Note: the PDK is modified. The flow below ran on ASAP7 with modified .lib files, in which the cells' delays, pin capacitances and power were randomly rescaled. The results are therefore not those of the original ASAP7. The other PDK files (.lef, .gds, wire RC) are unchanged.

--- src/rtl/lcd1602_seq.sv ---
// 4-bit HD44780-style LCD sequencer: timed power-up nibble init, then
// busy-flag polled byte writes over a wr/rd request + wrq wait handshake.
//
// state     | meaning
// PWRUP     | wait POWERUP_CYCLES after reset
// INIT_NIB  | write one init nibble (0x3, 0x3, 0x3, 0x2)
// INIT_WAIT | fixed NIB_WAIT_CYCLES delay after each init nibble
// INIT_CMD  | load the next init command byte
// IDLE      | ready for a user byte
// BF_HI     | read high nibble, capture busy flag
// BF_LO     | read low nibble (discarded)
// WR_HI     | write {rs, byte[7:4]}
// WR_LO     | write {rs, byte[3:0]}
module lcd1602_seq #(
    parameter int POWERUP_CYCLES  = 750000,
    parameter int NIB_WAIT_CYCLES = 205000
) (
    input  logic       clk,
    input  logic       rst,
    input  logic       in_valid,
    input  logic       in_rs,
    input  logic [7:0] in_data,
    output logic       in_ready,
    output logic       init_done,
    output logic       wr,
    output logic       rd,
    output logic [4:0] wrd,
    input  logic [4:0] rdd,
    input  logic       wrq
);
    localparam int MAX_WAIT = (POWERUP_CYCLES > NIB_WAIT_CYCLES) ? POWERUP_CYCLES : NIB_WAIT_CYCLES;
    localparam int CW = $clog2(MAX_WAIT + 1);
    localparam logic [CW-1:0] PWR_LAST = CW'(POWERUP_CYCLES - 1);
    localparam logic [CW-1:0] NIB_LAST = CW'(NIB_WAIT_CYCLES - 1);

    typedef enum logic [3:0] {
        PWRUP, INIT_NIB, INIT_WAIT, INIT_CMD, IDLE, BF_HI, BF_LO, WR_HI, WR_LO
    } state_t;

    state_t        state;
    logic [CW-1:0] cnt;
    logic [1:0]    nib_idx;
    logic [2:0]    cmd_idx;
    logic          lat_rs;
    logic [7:0]    lat_data;
    logic          bf;
    logic          unused_rdd;

    assign unused_rdd = ^{rdd[4], rdd[2:0]};

    function automatic logic [7:0] init_cmd(input logic [2:0] idx);
        case (idx)
            3'd0:    init_cmd = 8'h28;
            3'd1:    init_cmd = 8'h08;
            3'd2:    init_cmd = 8'h01;
            3'd3:    init_cmd = 8'h06;
            default: init_cmd = 8'h0C;
        endcase
    endfunction

    // Every request state enters with its request low, so a completion is
    // always followed by at least one idle cycle before the next request.
    always_ff @(posedge clk or posedge rst) begin
        if (rst) begin
            state     <= PWRUP;
            cnt       <= '0;
            nib_idx   <= '0;
            cmd_idx   <= '0;
            lat_rs    <= 1'b0;
            lat_data  <= '0;
            bf        <= 1'b0;
            wr        <= 1'b0;
            rd        <= 1'b0;
            wrd       <= '0;
            in_ready  <= 1'b0;
            init_done <= 1'b0;
        end else begin
            case (state)
                PWRUP: begin
                    if (cnt == PWR_LAST) begin
                        cnt   <= '0;
                        state <= INIT_NIB;
                    end else begin
                        cnt <= cnt + 1'b1;
                    end
                end
                INIT_NIB: begin
                    if (!wr) begin
                        wr  <= 1'b1;
                        wrd <= {1'b0, (nib_idx == 2'd3) ? 4'h2 : 4'h3};
                    end else if (!wrq) begin
                        wr    <= 1'b0;
                        wrd   <= '0;
                        cnt   <= '0;
                        state <= INIT_WAIT;
                    end
                end
                INIT_WAIT: begin
                    if (cnt == NIB_LAST) begin
                        cnt <= '0;
                        if (nib_idx == 2'd3) begin
                            state <= INIT_CMD;
                        end else begin
                            nib_idx <= nib_idx + 1'b1;
                            state   <= INIT_NIB;
                        end
                    end else begin
                        cnt <= cnt + 1'b1;
                    end
                end
                INIT_CMD: begin
                    lat_rs   <= 1'b0;
                    lat_data <= init_cmd(cmd_idx);
                    state    <= BF_HI;
                end
                IDLE: begin
                    if (in_valid && in_ready) begin
                        lat_rs   <= in_rs;
                        lat_data <= in_data;
                        in_ready <= 1'b0;
                        state    <= BF_HI;
                    end
                end
                BF_HI: begin
                    if (!rd) begin
                        rd  <= 1'b1;
                        wrd <= '0;
                    end else if (!wrq) begin
                        rd    <= 1'b0;
                        bf    <= rdd[3];
                        state <= BF_LO;
                    end
                end
                BF_LO: begin
                    if (!rd) begin
                        rd <= 1'b1;
                    end else if (!wrq) begin
                        rd    <= 1'b0;
                        state <= bf ? BF_HI : WR_HI;
                    end
                end
                WR_HI: begin
                    if (!wr) begin
                        wr  <= 1'b1;
                        wrd <= {lat_rs, lat_data[7:4]};
                    end else if (!wrq) begin
                        wr    <= 1'b0;
                        wrd   <= '0;
                        state <= WR_LO;
                    end
                end
                WR_LO: begin
                    if (!wr) begin
                        wr  <= 1'b1;
                        wrd <= {lat_rs, lat_data[3:0]};
                    end else if (!wrq) begin
                        wr  <= 1'b0;
                        wrd <= '0;
                        if (init_done) begin
                            in_ready <= 1'b1;
                            state    <= IDLE;
                        end else if (cmd_idx == 3'd4) begin
                            init_done <= 1'b1;
                            in_ready  <= 1'b1;
                            state     <= IDLE;
                        end else begin
                            cmd_idx <= cmd_idx + 1'b1;
                            state   <= INIT_CMD;
                        end
                    end
                end
                default: state <= PWRUP;
            endcase
        end
    end
endmodule

--- config.mk ---
export PLATFORM = asap7
export DESIGN_NAME = lcd1602_seq
export DESIGN_NICKNAME = d
export VERILOG_FILES = /design/src/rtl/lcd1602_seq.sv
export SDC_FILE = /design/constraint.sdc
export NUM_CORES = 1
export LEC_CHECK = 0
export BUFFER_PORTS_ARGS = -buffer_cell BUFx4_ASAP7_75t_R
export CAP_MARGIN = 20
export CORE_UTILIZATION = 40
export CORNER = TC
export DETAILED_ROUTE_END_ITERATION = 6
export HOLD_SLACK_MARGIN = 6.0
export PLACE_DENSITY = 0.61
export SLEW_MARGIN = 25
export SYNTH_ARGS = -nofsm -noshare
export SYNTH_HDL_FRONTEND = slang
export SYNTH_SLANG_ARGS = --single-unit
export TC_NLDM_LIB_FILES = /design/modified/asap7sc7p5t_AO_RVT_TT_nldm_211120.lib /design/modified/asap7sc7p5t_INVBUF_RVT_TT_nldm_220122.lib /design/modified/asap7sc7p5t_OA_RVT_TT_nldm_211120.lib /design/modified/asap7sc7p5t_SIMPLE_RVT_TT_nldm_211120.lib /design/modified/asap7sc7p5t_SEQ_RVT_TT_nldm_220123.lib
--- constraint.sdc ---
# times in ps, capacitances in fF
create_clock -name clk -period 310 [get_ports clk]
set_input_delay 31 -clock clk [delete_from_list [all_inputs] [get_ports clk]]
set_output_delay 31 -clock clk [all_outputs]
set_load 0.5 [all_outputs]
--- asap7_excerpts/config.mk ---
# Some lines of asap7/config.mk
# The design's config.mk overrides what is set with ?=.
export DONT_USE_CELLS          = *x1p*_ASAP7* *xp*_ASAP7*
export DONT_USE_CELLS          += SDF* ICG*
export MIN_ROUTING_LAYER       ?= M2
export MIN_CLK_ROUTING_LAYER   ?= M4
export MAX_ROUTING_LAYER       ?= M7
--- asap7_excerpts/tech.lef ---
# Some lines of asap7/lef/asap7_tech_1x_201209.lef
LAYER M2
  TYPE ROUTING ;
  DIRECTION HORIZONTAL ;
  WIDTH 0.018 ;
  PITCH 0.045 0.036 ;
END M2
LAYER M3
  TYPE ROUTING ;
  DIRECTION VERTICAL ;
  PITCH 0.036 ;
  WIDTH 0.018 ;
END M3
LAYER M4
  TYPE ROUTING ;
  DIRECTION HORIZONTAL ;
  PITCH 0.048 ;
  WIDTH 0.024 ;
END M4
LAYER M5
  TYPE ROUTING ;
  DIRECTION VERTICAL ;
  PITCH 0.048 ;
  WIDTH 0.024 ;
END M5
LAYER M6
  TYPE ROUTING ;
  DIRECTION HORIZONTAL ;
  PITCH 0.064 ;
  WIDTH 0.032 ;
END M6
LAYER M7
  TYPE ROUTING ;
  DIRECTION VERTICAL ;
  PITCH 0.064 ;
  WIDTH 0.032 ;
  TYPE ROUTING ;
  DIRECTION VERTICAL ;
END M7
# Some lines of asap7/lef/asap7sc7p5t_28_R_1x_220121a.lef
SITE asap7sc7p5t
  CLASS CORE ;
  SIZE 0.054 BY 0.270 ;
END asap7sc7p5t
--- asap7_excerpts/setRC.tcl ---
# Some lines of asap7/setRC.tcl
# kohm/um and fF/um, for estimates until the routed wires are extracted.
set_layer_rc -layer M2 -resistance 4.62311E-02 -capacitance 1.84542E-01
set_layer_rc -layer M3 -resistance 3.63251E-02 -capacitance 1.53955E-01
set_layer_rc -layer M4 -resistance 2.03083E-02 -capacitance 1.89434E-01
set_layer_rc -layer M5 -resistance 1.93005E-02 -capacitance 1.71593E-01
set_layer_rc -layer M6 -resistance 1.18619E-02 -capacitance 1.76146E-01
set_layer_rc -layer M7 -resistance 1.25311E-02 -capacitance 1.47030E-01
set_wire_rc -signal -resistance 3.23151E-02 -capacitance 1.73323E-01
set_wire_rc -clock -resistance 5.13971E-02 -capacitance 1.44549E-01
--- asap7_excerpts/modified/cells.lib ---
/* modified .lib (not the original values) */
/* An excerpt, not the whole library; the values are the modified ones that the flow read. It holds,
   for a selection of cell families, the type with the most instances after synthesis. Some cells of
   the worst setup path after synthesis are included. Delay tables are given for some arcs of that
   path, cut to the rows and columns near its slews and loads. Of an arc's conditions, only those
   that set its delay on the path are kept. The other tables are samples, cut to their first index
   points. Units and nominal conditions, the same in each file, are given once. Everything else is
   left out. */
/* /design/modified/asap7sc7p5t_AO_RVT_TT_nldm_211120.lib (modified) */
library (asap7sc7p5t_AO_RVT_TT_nldm_211120) {
  delay_model : table_lookup;
  capacitive_load_unit (1,ff);
  leakage_power_unit : "1pW";
  time_unit : "1ps";
  voltage_unit : "1V";
  input_threshold_pct_fall : 50;
  input_threshold_pct_rise : 50;
  nom_voltage : 0.7;
  output_threshold_pct_fall : 50;
  output_threshold_pct_rise : 50;
  slew_lower_threshold_pct_fall : 10;
  slew_lower_threshold_pct_rise : 10;
  slew_upper_threshold_pct_fall : 90;
  slew_upper_threshold_pct_rise : 90;
  lu_table_template (delay_template_7x7_x1) {
    variable_1 : input_net_transition;
    variable_2 : total_output_net_capacitance;
  }
  cell (AO21x1_ASAP7_75t_R) {
    area : 0.08748;
    leakage_power () {
      value : 98.2797;
    }
    pin (Y) {
      direction : output;
      function : "(A1 * A2) + (B)";
      max_capacitance : 46.08;
      timing () {
        related_pin : "A1";
        timing_sense : positive_unate;
        timing_type : combinational;
        cell_rise (delay_template_7x7_x1) {
          index_1 ("5, 10, 20");
          index_2 ("0.72, 1.44, 2.88");
          values ( \
            "13.1262, 15.7026, 20.3841", \
            "13.9984, 16.5735, 21.2507", \
            "15.6005, 18.1784, 22.8651" \
          );
        }
      }
    }
    pin (A1) {
      direction : input;
      capacitance : 0.728393;
    }
    pin (A2) {
      direction : input;
      capacitance : 0.746726;
    }
    pin (B) {
      direction : input;
      capacitance : 0.747665;
    }
  }
}
/* /design/modified/asap7sc7p5t_INVBUF_RVT_TT_nldm_220122.lib (modified) */
library (asap7sc7p5t_INVBUF_RVT_TT_nldm_211120) {
  lu_table_template (delay_template_7x7_x1) {
    variable_1 : input_net_transition;
    variable_2 : total_output_net_capacitance;
  }
  cell (BUFx2_ASAP7_75t_R) {
    area : 0.0729;
    leakage_power () {
      value : 102.319;
    }
    pin (Y) {
      direction : output;
      function : "A";
      max_capacitance : 92.16;
    }
    pin (A) {
      direction : input;
      capacitance : 0.502222;
    }
  }
  cell (BUFx6f_ASAP7_75t_R) {
    area : 0.1458;
    pin (Y) {
      direction : output;
      function : "A";
      max_capacitance : 184.32;
      timing () {
        related_pin : "A";
        timing_sense : positive_unate;
        timing_type : combinational;
        cell_fall (delay_template_7x7_x1) {
          index_1 ("5, 10, 20");
          index_2 ("2.88, 5.76, 11.52, 23.04");
          values ( \
            "12.5261, 14.3024, 17.2726, 22.5745", \
            "13.9718, 15.7496, 18.7258, 24.0358", \
            "16.7957, 18.5483, 21.5249, 26.8222" \
          );
        }
      }
    }
    pin (A) {
      direction : input;
      capacitance : 1.1307;
    }
  }
  cell (INVx1_ASAP7_75t_R) {
    area : 0.04374;
    leakage_power () {
      value : 39.3923;
    }
    pin (Y) {
      direction : output;
      function : "!A";
      max_capacitance : 46.08;
      timing () {
        related_pin : "A";
        timing_sense : negative_unate;
        timing_type : combinational;
        cell_rise (delay_template_7x7_x1) {
          index_1 ("5, 10");
          index_2 ("0.72, 1.44, 2.88");
          values ( \
            "8.49579, 12.1047, 19.1579", \
            "10.7002, 14.2876, 21.2949" \
          );
        }
      }
    }
    pin (A) {
      direction : input;
      capacitance : 0.650924;
    }
  }
}
/* /design/modified/asap7sc7p5t_OA_RVT_TT_nldm_211120.lib (modified) */
library (asap7sc7p5t_OA_RVT_TT_nldm_211120) {
  lu_table_template (delay_template_7x7_x1) {
    variable_1 : input_net_transition;
    variable_2 : total_output_net_capacitance;
  }
  cell (OA211x2_ASAP7_75t_R) {
    area : 0.11664;
    pin (Y) {
      direction : output;
      function : "(A1 * B * C) + (A2 * B * C)";
      max_capacitance : 92.16;
      timing () {
        related_pin : "C";
        timing_sense : positive_unate;
        timing_type : combinational;
        when : "(A1 * A2 * B)";
        cell_fall (delay_template_7x7_x1) {
          index_1 ("5, 10, 20");
          index_2 ("1.44, 2.88, 5.76");
          values ( \
            "33.6753, 37.3652, 43.2393", \
            "35.1696, 38.881, 44.7415", \
            "38.3146, 42.0221, 47.8554" \
          );
        }
      }
    }
    pin (A1) {
      direction : input;
      capacitance : 0.434402;
    }
    pin (A2) {
      direction : input;
      capacitance : 0.460048;
    }
    pin (B) {
      direction : input;
      capacitance : 0.350493;
    }
    pin (C) {
      direction : input;
      capacitance : 0.359964;
    }
  }
  cell (OAI21x1_ASAP7_75t_R) {
    area : 0.11664;
    leakage_power () {
      value : 95.2578;
    }
    pin (Y) {
      direction : output;
      function : "(!A1 * !A2) + (!B)";
      max_capacitance : 46.08;
    }
    pin (A1) {
      direction : input;
      capacitance : 0.990036;
    }
    pin (A2) {
      direction : input;
      capacitance : 0.847722;
    }
    pin (B) {
      direction : input;
      capacitance : 1.11311;
    }
  }
}
/* /design/modified/asap7sc7p5t_SIMPLE_RVT_TT_nldm_211120.lib (modified) */
library (asap7sc7p5t_SIMPLE_RVT_TT_nldm_211120) {
  lu_table_template (delay_template_7x7_x1) {
    variable_1 : input_net_transition;
    variable_2 : total_output_net_capacitance;
  }
  power_lut_template (power_template_7x7_x1) {
    variable_1 : input_transition_time;
    variable_2 : total_output_net_capacitance;
  }
  cell (AND3x1_ASAP7_75t_R) {
    area : 0.08748;
    leakage_power () {
      value : 74.5624;
    }
    pin (Y) {
      direction : output;
      function : "(A * B * C)";
      max_capacitance : 46.08;
      timing () {
        related_pin : "A";
        timing_sense : positive_unate;
        timing_type : combinational;
        cell_rise (delay_template_7x7_x1) {
          index_1 ("5, 10");
          index_2 ("0.72, 1.44, 2.88");
          values ( \
            "23.6555, 27.7404, 34.7265", \
            "25.0549, 29.191, 36.0968" \
          );
        }
      }
      internal_power () {
        related_pin : "C";
        rise_power (power_template_7x7_x1) {
          index_1 ("5, 10");
          index_2 ("0.72, 1.44, 2.88");
          values ( \
            "0.110572, 0.115396, 0.12058", \
            "0.106936, 0.111538, 0.116754" \
          );
        }
      }
    }
    pin (A) {
      direction : input;
      capacitance : 0.678218;
    }
    pin (B) {
      direction : input;
      capacitance : 0.635967;
    }
    pin (C) {
      direction : input;
      capacitance : 0.635133;
    }
  }
  cell (NAND2x1_ASAP7_75t_R) {
    area : 0.08748;
    leakage_power () {
      value : 79.3749;
    }
    pin (Y) {
      direction : output;
      function : "(!A) + (!B)";
      max_capacitance : 46.08;
      internal_power () {
        related_pin : "B";
        rise_power (power_template_7x7_x1) {
          index_1 ("5, 10, 20");
          index_2 ("0.72, 1.44");
          values ( \
            "0.356767, 0.370959", \
            "0.342731, 0.35385", \
            "0.328847, 0.337307" \
          );
        }
      }
    }
    pin (A) {
      direction : input;
      capacitance : 1.00008;
    }
    pin (B) {
      direction : input;
      capacitance : 1.00023;
    }
  }
  cell (NAND2x2_ASAP7_75t_R) {
    area : 0.1458;
    pin (Y) {
      direction : output;
      function : "(!A) + (!B)";
      max_capacitance : 92.16;
      timing () {
        related_pin : "B";
        timing_sense : negative_unate;
        timing_type : combinational;
        cell_rise (delay_template_7x7_x1) {
          index_1 ("10, 20, 40");
          index_2 ("2.88, 5.76, 11.52");
          values ( \
            "11.4773, 16.5313, 26.5049", \
            "14.5506, 19.6092, 29.5394", \
            "19.4759, 25.8706, 36.1301" \
          );
        }
      }
    }
    pin (A) {
      direction : input;
      capacitance : 1.94127;
    }
    pin (B) {
      direction : input;
      capacitance : 2.05992;
    }
  }
  cell (NAND3x2_ASAP7_75t_R) {
    area : 0.2916;
    pin (Y) {
      direction : output;
      function : "(!A) + (!B) + (!C)";
      max_capacitance : 92.16;
      timing () {
        related_pin : "A";
        timing_sense : negative_unate;
        timing_type : combinational;
        cell_fall (delay_template_7x7_x1) {
          index_1 ("20, 40");
          index_2 ("1.44, 2.88");
          values ( \
            "9.34528, 11.7102", \
            "11.5537, 14.7711" \
          );
        }
      }
    }
    pin (A) {
      direction : input;
      capacitance : 2.67028;
    }
    pin (B) {
      direction : input;
      capacitance : 2.61021;
    }
    pin (C) {
      direction : input;
      capacitance : 2.40852;
    }
  }
  cell (NOR2x1_ASAP7_75t_R) {
    area : 0.08748;
    leakage_power () {
      value : 58.2646;
    }
    pin (Y) {
      direction : output;
      function : "(!A * !B)";
      max_capacitance : 46.08;
      timing () {
        related_pin : "A";
        timing_sense : negative_unate;
        timing_type : combinational;
        cell_rise (delay_template_7x7_x1) {
          index_1 ("5, 10, 20");
          index_2 ("0.72, 1.44, 2.88");
          values ( \
            "9.49606, 12.3667, 18.0219", \
            "11.0345, 13.9278, 19.6124", \
            "13.4771, 16.6966, 22.4117" \
          );
        }
      }
    }
    pin (A) {
      direction : input;
      capacitance : 1.2517;
    }
    pin (B) {
      direction : input;
      capacitance : 1.27147;
    }
  }
  cell (OR2x2_ASAP7_75t_R) {
    area : 0.08748;
    pin (Y) {
      direction : output;
      function : "(A) + (B)";
      max_capacitance : 92.16;
      timing () {
        related_pin : "B";
        timing_sense : positive_unate;
        timing_type : combinational;
        cell_fall (delay_template_7x7_x1) {
          index_1 ("40, 80");
          index_2 ("1.44, 2.88");
          values ( \
            "25.2822, 27.9238", \
            "31.6578, 34.4174" \
          );
        }
      }
    }
    pin (A) {
      direction : input;
      capacitance : 0.552322;
    }
    pin (B) {
      direction : input;
      capacitance : 0.567633;
    }
  }
  cell (OR3x1_ASAP7_75t_R) {
    area : 0.08748;
    leakage_power () {
      value : 47.4175;
    }
    pin (Y) {
      direction : output;
      function : "(A) + (B) + (C)";
      max_capacitance : 46.08;
    }
    pin (A) {
      direction : input;
      capacitance : 0.644745;
    }
    pin (B) {
      direction : input;
      capacitance : 0.602838;
    }
    pin (C) {
      direction : input;
      capacitance : 0.603149;
    }
  }
  cell (OR5x1_ASAP7_75t_R) {
    area : 0.11664;
    pin (Y) {
      direction : output;
      function : "(A) + (B) + (C) + (D) + (E)";
      max_capacitance : 46.08;
      timing () {
        related_pin : "E";
        timing_sense : positive_unate;
        timing_type : combinational;
        cell_fall (delay_template_7x7_x1) {
          index_1 ("5, 10, 20");
          index_2 ("0.72, 1.44, 2.88, 5.76");
          values ( \
            "34.5254, 37.9892, 43.4946, 52.5124", \
            "35.3629, 38.7988, 44.336, 53.3506", \
            "36.7952, 40.2351, 45.7678, 54.7809" \
          );
        }
      }
    }
    pin (A) {
      direction : input;
      capacitance : 0.56316;
    }
    pin (B) {
      direction : input;
      capacitance : 0.511937;
    }
    pin (C) {
      direction : input;
      capacitance : 0.510127;
    }
    pin (D) {
      direction : input;
      capacitance : 0.510813;
    }
    pin (E) {
      direction : input;
      capacitance : 0.551479;
    }
  }
  cell (TIEHIx1_ASAP7_75t_R) {
    area : 0.04374;
    leakage_power () {
      value : 0.482258;
    }
    pin (H) {
      direction : output;
      function : "1";
    }
  }
  cell (XNOR2x2_ASAP7_75t_R) {
    area : 0.16038;
    leakage_power () {
      value : 186.864;
    }
    pin (Y) {
      direction : output;
      function : "(A * B) + (!A * !B)";
      max_capacitance : 92.16;
      timing () {
        related_pin : "A";
        timing_sense : positive_unate;
        timing_type : combinational;
        when : "B";
        cell_rise (delay_template_7x7_x1) {
          index_1 ("5, 10, 20");
          index_2 ("1.44, 2.88, 5.76");
          values ( \
            "27.0364, 31.5991, 39.4349", \
            "28.4619, 33.024, 40.8613", \
            "31.2375, 35.7845, 43.5927" \
          );
        }
      }
    }
    pin (A) {
      direction : input;
      capacitance : 1.16719;
    }
    pin (B) {
      direction : input;
      capacitance : 1.12842;
    }
  }
}
/* /design/modified/asap7sc7p5t_SEQ_RVT_TT_nldm_220123.lib (modified) */
library (asap7sc7p5t_SEQ_RVT_TT_nldm_220123) {
  lu_table_template (delay_template_7x7) {
    variable_1 : input_net_transition;
    variable_2 : total_output_net_capacitance;
  }
  power_lut_template (passive_power_template_7x1) {
    variable_1 : input_transition_time;
  }
  cell (DFFASRHQNx1_ASAP7_75t_R) {
    area : 0.37908;
    leakage_power () {
      value : 184.675;
    }
    pin (QN) {
      direction : output;
      function : "IQN";
      max_capacitance : 46.08;
      timing () {
        related_pin : "CLK";
        timing_sense : non_unate;
        timing_type : rising_edge;
        cell_fall (delay_template_7x7) {
          index_1 ("5, 10");
          index_2 ("2.88, 5.76");
          values ( \
            "82.0036, 98.3873", \
            "84.1134, 100.497" \
          );
        }
      }
    }
    pin (CLK) {
      direction : input;
      capacitance : 0.402722;
      internal_power () {
        when : "(!D * !RESETN * !SETN * !QN)";
        rise_power (passive_power_template_7x1) {
          index_1 ("5, 10, 20");
          values ( \
            "0.339108, 0.335417, 0.32922" \
          );
        }
      }
    }
    pin (D) {
      direction : input;
      capacitance : 0.488661;
    }
    pin (RESETN) {
      direction : input;
      capacitance : 0.643617;
    }
    pin (SETN) {
      direction : input;
      capacitance : 0.939122;
    }
    ff (IQN,IQNN) {
      clear : "!SETN";
      clocked_on : "CLK";
      next_state : "!D";
      preset : "!RESETN";
    }
  }
}
# results with the modified .lib
[The excerpt's cells in the synthesized netlist]
Cells by type
  DFFASRHQNx1: number 48, area of all instances 18.196 um^2
  INVx1: number 36, area of all instances 1.575 um^2
  NAND2x1: number 22, area of all instances 1.925 um^2
  AND3x1: number 20, area of all instances 1.750 um^2
  OR3x1: number 18, area of all instances 1.575 um^2
  AO21x1: number 17, area of all instances 1.487 um^2
  BUFx2: number 12, area of all instances 0.875 um^2
  OAI21x1: number 11, area of all instances 1.283 um^2
  NOR2x1: number 10, area of all instances 0.875 um^2
  XNOR2x2: number 8, area of all instances 1.283 um^2
  OA211x2: number 8, area of all instances 0.933 um^2
  OR5x1: number 6, area of all instances 0.700 um^2
  BUFx6f: number 4, area of all instances 0.583 um^2
  OR2x2: number 4, area of all instances 0.350 um^2
  NAND3x2: number 1, area of all instances 0.292 um^2
  NAND2x2: number 1, area of all instances 0.146 um^2
  TIEHIx1: number 1, area of all instances 0.044 um^2
  types not in the excerpt (21): number 81, area of all instances 9.287 um^2
  total: number 308, area of all instances 43.157 um^2

[Worst setup path after synthesis, arc by arc]
Ideal clock, no wire load.
Launch
  path type: flip-flop to flip-flop
  clock arrival at the launching flip-flop: 0.0 ps
Arc by arc
  DFFASRHQNx1: arc CLK -> QN, edge in and out rise -> fall, input transition 0.0 ps, output load 3.85 fF, arc delay 85.4 ps
  OR2x2: arc B -> Y, edge in and out fall -> fall, input transition 54.1 ps, output load 0.55 fF, arc delay 25.9 ps
  OR5x1: arc E -> Y, edge in and out fall -> fall, input transition 7.4 ps, output load 1.17 fF, arc delay 37.1 ps
  OR5x1: arc E -> Y, edge in and out fall -> fall, input transition 14.9 ps, output load 2.68 fF, arc delay 44.3 ps
  NAND2x2: arc B -> Y, edge in and out fall -> rise, input transition 23.2 ps, output load 6.21 fF, arc delay 21.4 ps
  NAND3x2: arc A -> Y, edge in and out rise -> fall, input transition 31.5 ps, output load 1.63 fF, arc delay 11.0 ps
  BUFx6f: arc A -> Y, edge in and out fall -> fall, input transition 13.7 ps, output load 6.13 fF, arc delay 17.0 ps
  OA211x2: arc C -> Y, edge in and out fall -> fall, input transition 9.2 ps, output load 1.13 fF, arc delay 34.1 ps
  BUFx6f: arc A -> Y, edge in and out fall -> fall, input transition 13.2 ps, output load 0.49 fF, arc delay 13.4 ps
End of the path
  arrival time: 289.6 ps
  data required time: 301.3 ps
  slack: 11.7 ps

# results with the modified .lib
==> results.tsv <==
stage	metric	value	unit
drt	vias_per_cell	6.42	
critical_path	crit_chain	BUFx3, NAND2x1, OR5x1, OR5x1, NAND2x2, AND4x1, AO211x2	
critical_path	cp_max_fo	7	
timing	tns	0	ps
critical_path	reg2regPathDepth	7	
pwr	p_total	0.00132	W
flow_run	max_cap_viol_count	0	
timing	slew_headroom	64.7	%
critical_path	criticalPathCategory	register to register	
die	coreArea	106	µm²
die	rows	38	
drt	wl_m3	417	µm
critical_path	max_stage_delay	86	ps
drt	m4_length	53	µm
logic_synthesis	syn_area	43.2	µm²
timing	layout_min_cycle_time	305	ps
critical_path	critPathRequiredTime	335	ps
global_route	grt_max_degree	49	
timing	slew_viol_final	0	
cts	numCtsBuffers	5	
final_layout	drive_gt1_share	33.7	%
final_layout	num_antenna_cells	0	
critical_path	r2r-end	state[2]	
critical_path	reg2reg_from	cnt[4]	
timing	tightest_slew	113	ps
status	status	finished clean	
drt	finalWirelength	835	µm
placement	dp_hpwl	618	µm
logic_synthesis	syn_inst	308	
logic_synthesis	ys_seq_area_share	42.2	%
drt	antenna_left	0	
timing	period_share	98.3	%
logic_synthesis	synth.distinct_cells	38	
die	die_width	12.4	µm
die	die_y	12.4	µm
timing	finalHoldViolCount	0	
final_layout	utilization	49.8	%
critical_path	crit_end	state[2]	
worst_hold_path	hold_path.class	input pin to async pin	
critical_path	start_kind	register	
timing	rsz0062_at_grt	no	
placement	io_buffers	22	
cts	cts.sinks	48	
global_route	gr-total-overflow	0	
die	die-area	153	µm²
cts	htreeDepth	2	
cts	tritoncts	done	
global_route	grt_pass1_wl	1330	µm
critical_path	crit_start	cnt[4]	
drt	route.detailed.drc	0	
critical_path	critPathSlowestCell	DFFASRHQNx1	
global_route	grt_pass1_vias	2888	
cts	clockBufferDepth	2	
timing	setup_viol	0	
critical_path	crit_top_cell	OR5x1	
cts	cts.clk_slew.worst_paths	34	ps
critical_path	end_kind	register	
cts	cts-root-buf	BUFx2	
die	initial_core_util	40.8	%
pwr	max-vdd-ir-drop	6940	µV
final_layout	area_growth_syn_to_layout	22.1	%
global_route	grt.total_usage	6.74	%
drt	routedLengthm2	338	µm
timing	fmaxAchievable	3.28	GHz
cts	clk-insertion-delay-late	44	ps
drt	routedWlPerCell	1.72	µm
placement	gp_congestion	0.551	
pwr	p_per_area	25000	mW/mm²
logic_synthesis	yosys_warnings	1	
logic_synthesis	ys_seq_elements	48	
drt	vias	3118	
critical_path	rrSetupSlack	5	ps
final_layout	fin_nets	427	
die	io_pins	27	
timing	finClkSkew	5.30	ps
pwr	leakage	26.4	nW
drt	dr.pass1.iters	4	
logic_synthesis	syn_area_per_cell	0.140	µm²
critical_path	cp.arrival	329	ps
timing	whs	6.09	ps
drt	drtIter0Drc	121	
logic make-up after synthesis:
kind of cell / after synthesis / synth area share (%)
other: 1 / 0.101
xor gates and xnor gates: 13 / 4.86
DFF: 48 / 42.2
and+or+nand+nor: 120 / 26.9
buffers and inverters: 60 / 8.65
AOI/OAI and AO/OA: 66 / 17.3
critical path, delay by kind of cell (launching register included):
kind	cells	cell delay, ps
and+or+nand+nor	5	154
DFF	1	86
buffers and inverters	1	22
AOI/OAI and AO/OA	1	21
how the worst min path moves through the flow:
| stage | cells after the start | endpoint | from |
|---|---|---|---|
| 6_report | 3 | wrd[3] | rst |
| 5_1_grt | 3 | lat_data[7] | in_data[7] |
| 3_5_place_dp | 2 | bf | rdd[3] |
| 2_1_floorplan | 1 | bf | rdd[3] |
| 4_1_cts | 3 | wrd[3] | rst |
| 3_3_place_gp | 2 | bf | rdd[3] |
repair_timing:
| action | 4_1_cts | 5_1_grt |
|---|---|---|
| gates resized for setup | 0 | 1 |
| setup buffers | 0 | 4 |
| endpoints found under the setup margin | 0 | 21 |
| hold endpoints to repair | 2 | 1 |
| hold buffers | 2 | 1 |
stage by stage:
stage / std cells / area, µm² / setup slack (ps)
2_1_floorplan: 355 / 45.2 / 11.7
3_3_place_gp: 470 / 51.2 / 6.22
3_5_place_dp: 470 / 51.2 / 3.38
4_1_cts: 480 / 51.9 / 1.04
5_1_grt: 486 / 52.7 / 0.267
6_report: 486 / 52.7 / 5.32
registers in the layout (all words and copies together), names as in the netlist:
register and count:
cmd_idx 3, lat_data 8, wr 1, in_ready 1
rd 1, cnt 20, wrd 5, lat_rs 1
bf 1, init_done 1, state 4, nib_idx 2
Yosys cell counts, drive strengths merged:
| cell type | count | area [µm²] |
|---|---|---|
| XNOR2 | 9 | 1.46 |
| NAND3 | 2 | 0.452 |
| AOI221 | 1 | 0.204 |
| AND5 | 1 | 0.292 |
| AO211 | 1 | 0.233 |
| AO221 | 2 | 0.292 |
| OA211 | 8 | 0.933 |
| AO21 | 17 | 1.49 |
| OR4 | 9 | 0.919 |
| XOR2 | 4 | 0.642 |
| OAI21 | 11 | 1.28 |
| OR3 | 18 | 1.57 |
| AND2 | 16 | 1.46 |
| OAI22 | 1 | 0.146 |
| NOR2 | 11 | 1.02 |
| AND3 | 20 | 1.75 |
| AOI22 | 1 | 0.146 |
| OR2 | 4 | 0.350 |
| BUF | 23 | 2.10 |
| AO32 | 4 | 0.467 |
| TIEHI | 1 | 0.0437 |
| AND4 | 10 | 1.02 |
| INV | 37 | 1.63 |
| OA21 | 11 | 1.12 |
| OR5 | 6 | 0.700 |
| AO222 | 2 | 0.350 |
| DFFASRHQN | 48 | 18.2 |
| NAND2 | 23 | 2.07 |
| AOI21 | 7 | 0.816 |
final cells by class:
cell class	instances	area [µm²]
multi-input combinational	200	21.5
clock inverter	2	0.131
timing repair buffer	69	6.49
sequential	48	18.2
tie	48	2.10
clock buffer	6	0.437
tap	76	2.22
inverter	37	1.65
fill	599	53.1
where the power goes:
group	internal, W	total (W)	switching, W	leakage, nW
Combinational	0.000491	0.000828	0.000337	20.8
Clock	0.0000327	0.0000862	0.0000535	0.405
Sequential	0.000351	0.000401	0.0000500	5.18
routing by layer:
metal | track usage (%) | vias to the layer above | part of all wire [%]
M1 | - | 1210 | -
M2 | 15.7 | 1753 | 40
M3 | 13.6 | 130 | 50
M4 | 1.55 | 25 | 6.3
M5 | 2.20 | 0 | 3.1
M6 | 0 | 0 | 0
M7 | 0 | - | 0
cells in the final DEF, fill, tap and decap left out, types with 3 or more instances in the layout:
cell type	count
DFFASRHQNx1	48
TIEHIx1	48
BUFx3	41
INVx1	35
NAND2x1	22
BUFx4	22
AND3x1	20
OR3x1	18
AO21x1	17
AND2x2	15
OA21x2	11
OAI21x1	11
NOR2x1	10
AND4x1	10
OR4x1	9
BUFx2	9
OA211x2	8
XNOR2x2	8
AOI21x1	7
OR5x1	6
OR2x2	4
AO32x1	4
XOR2x2	4
INVx2	3
BUFx6f	3
Note: power is estimated with default switching activity, not from simulation.
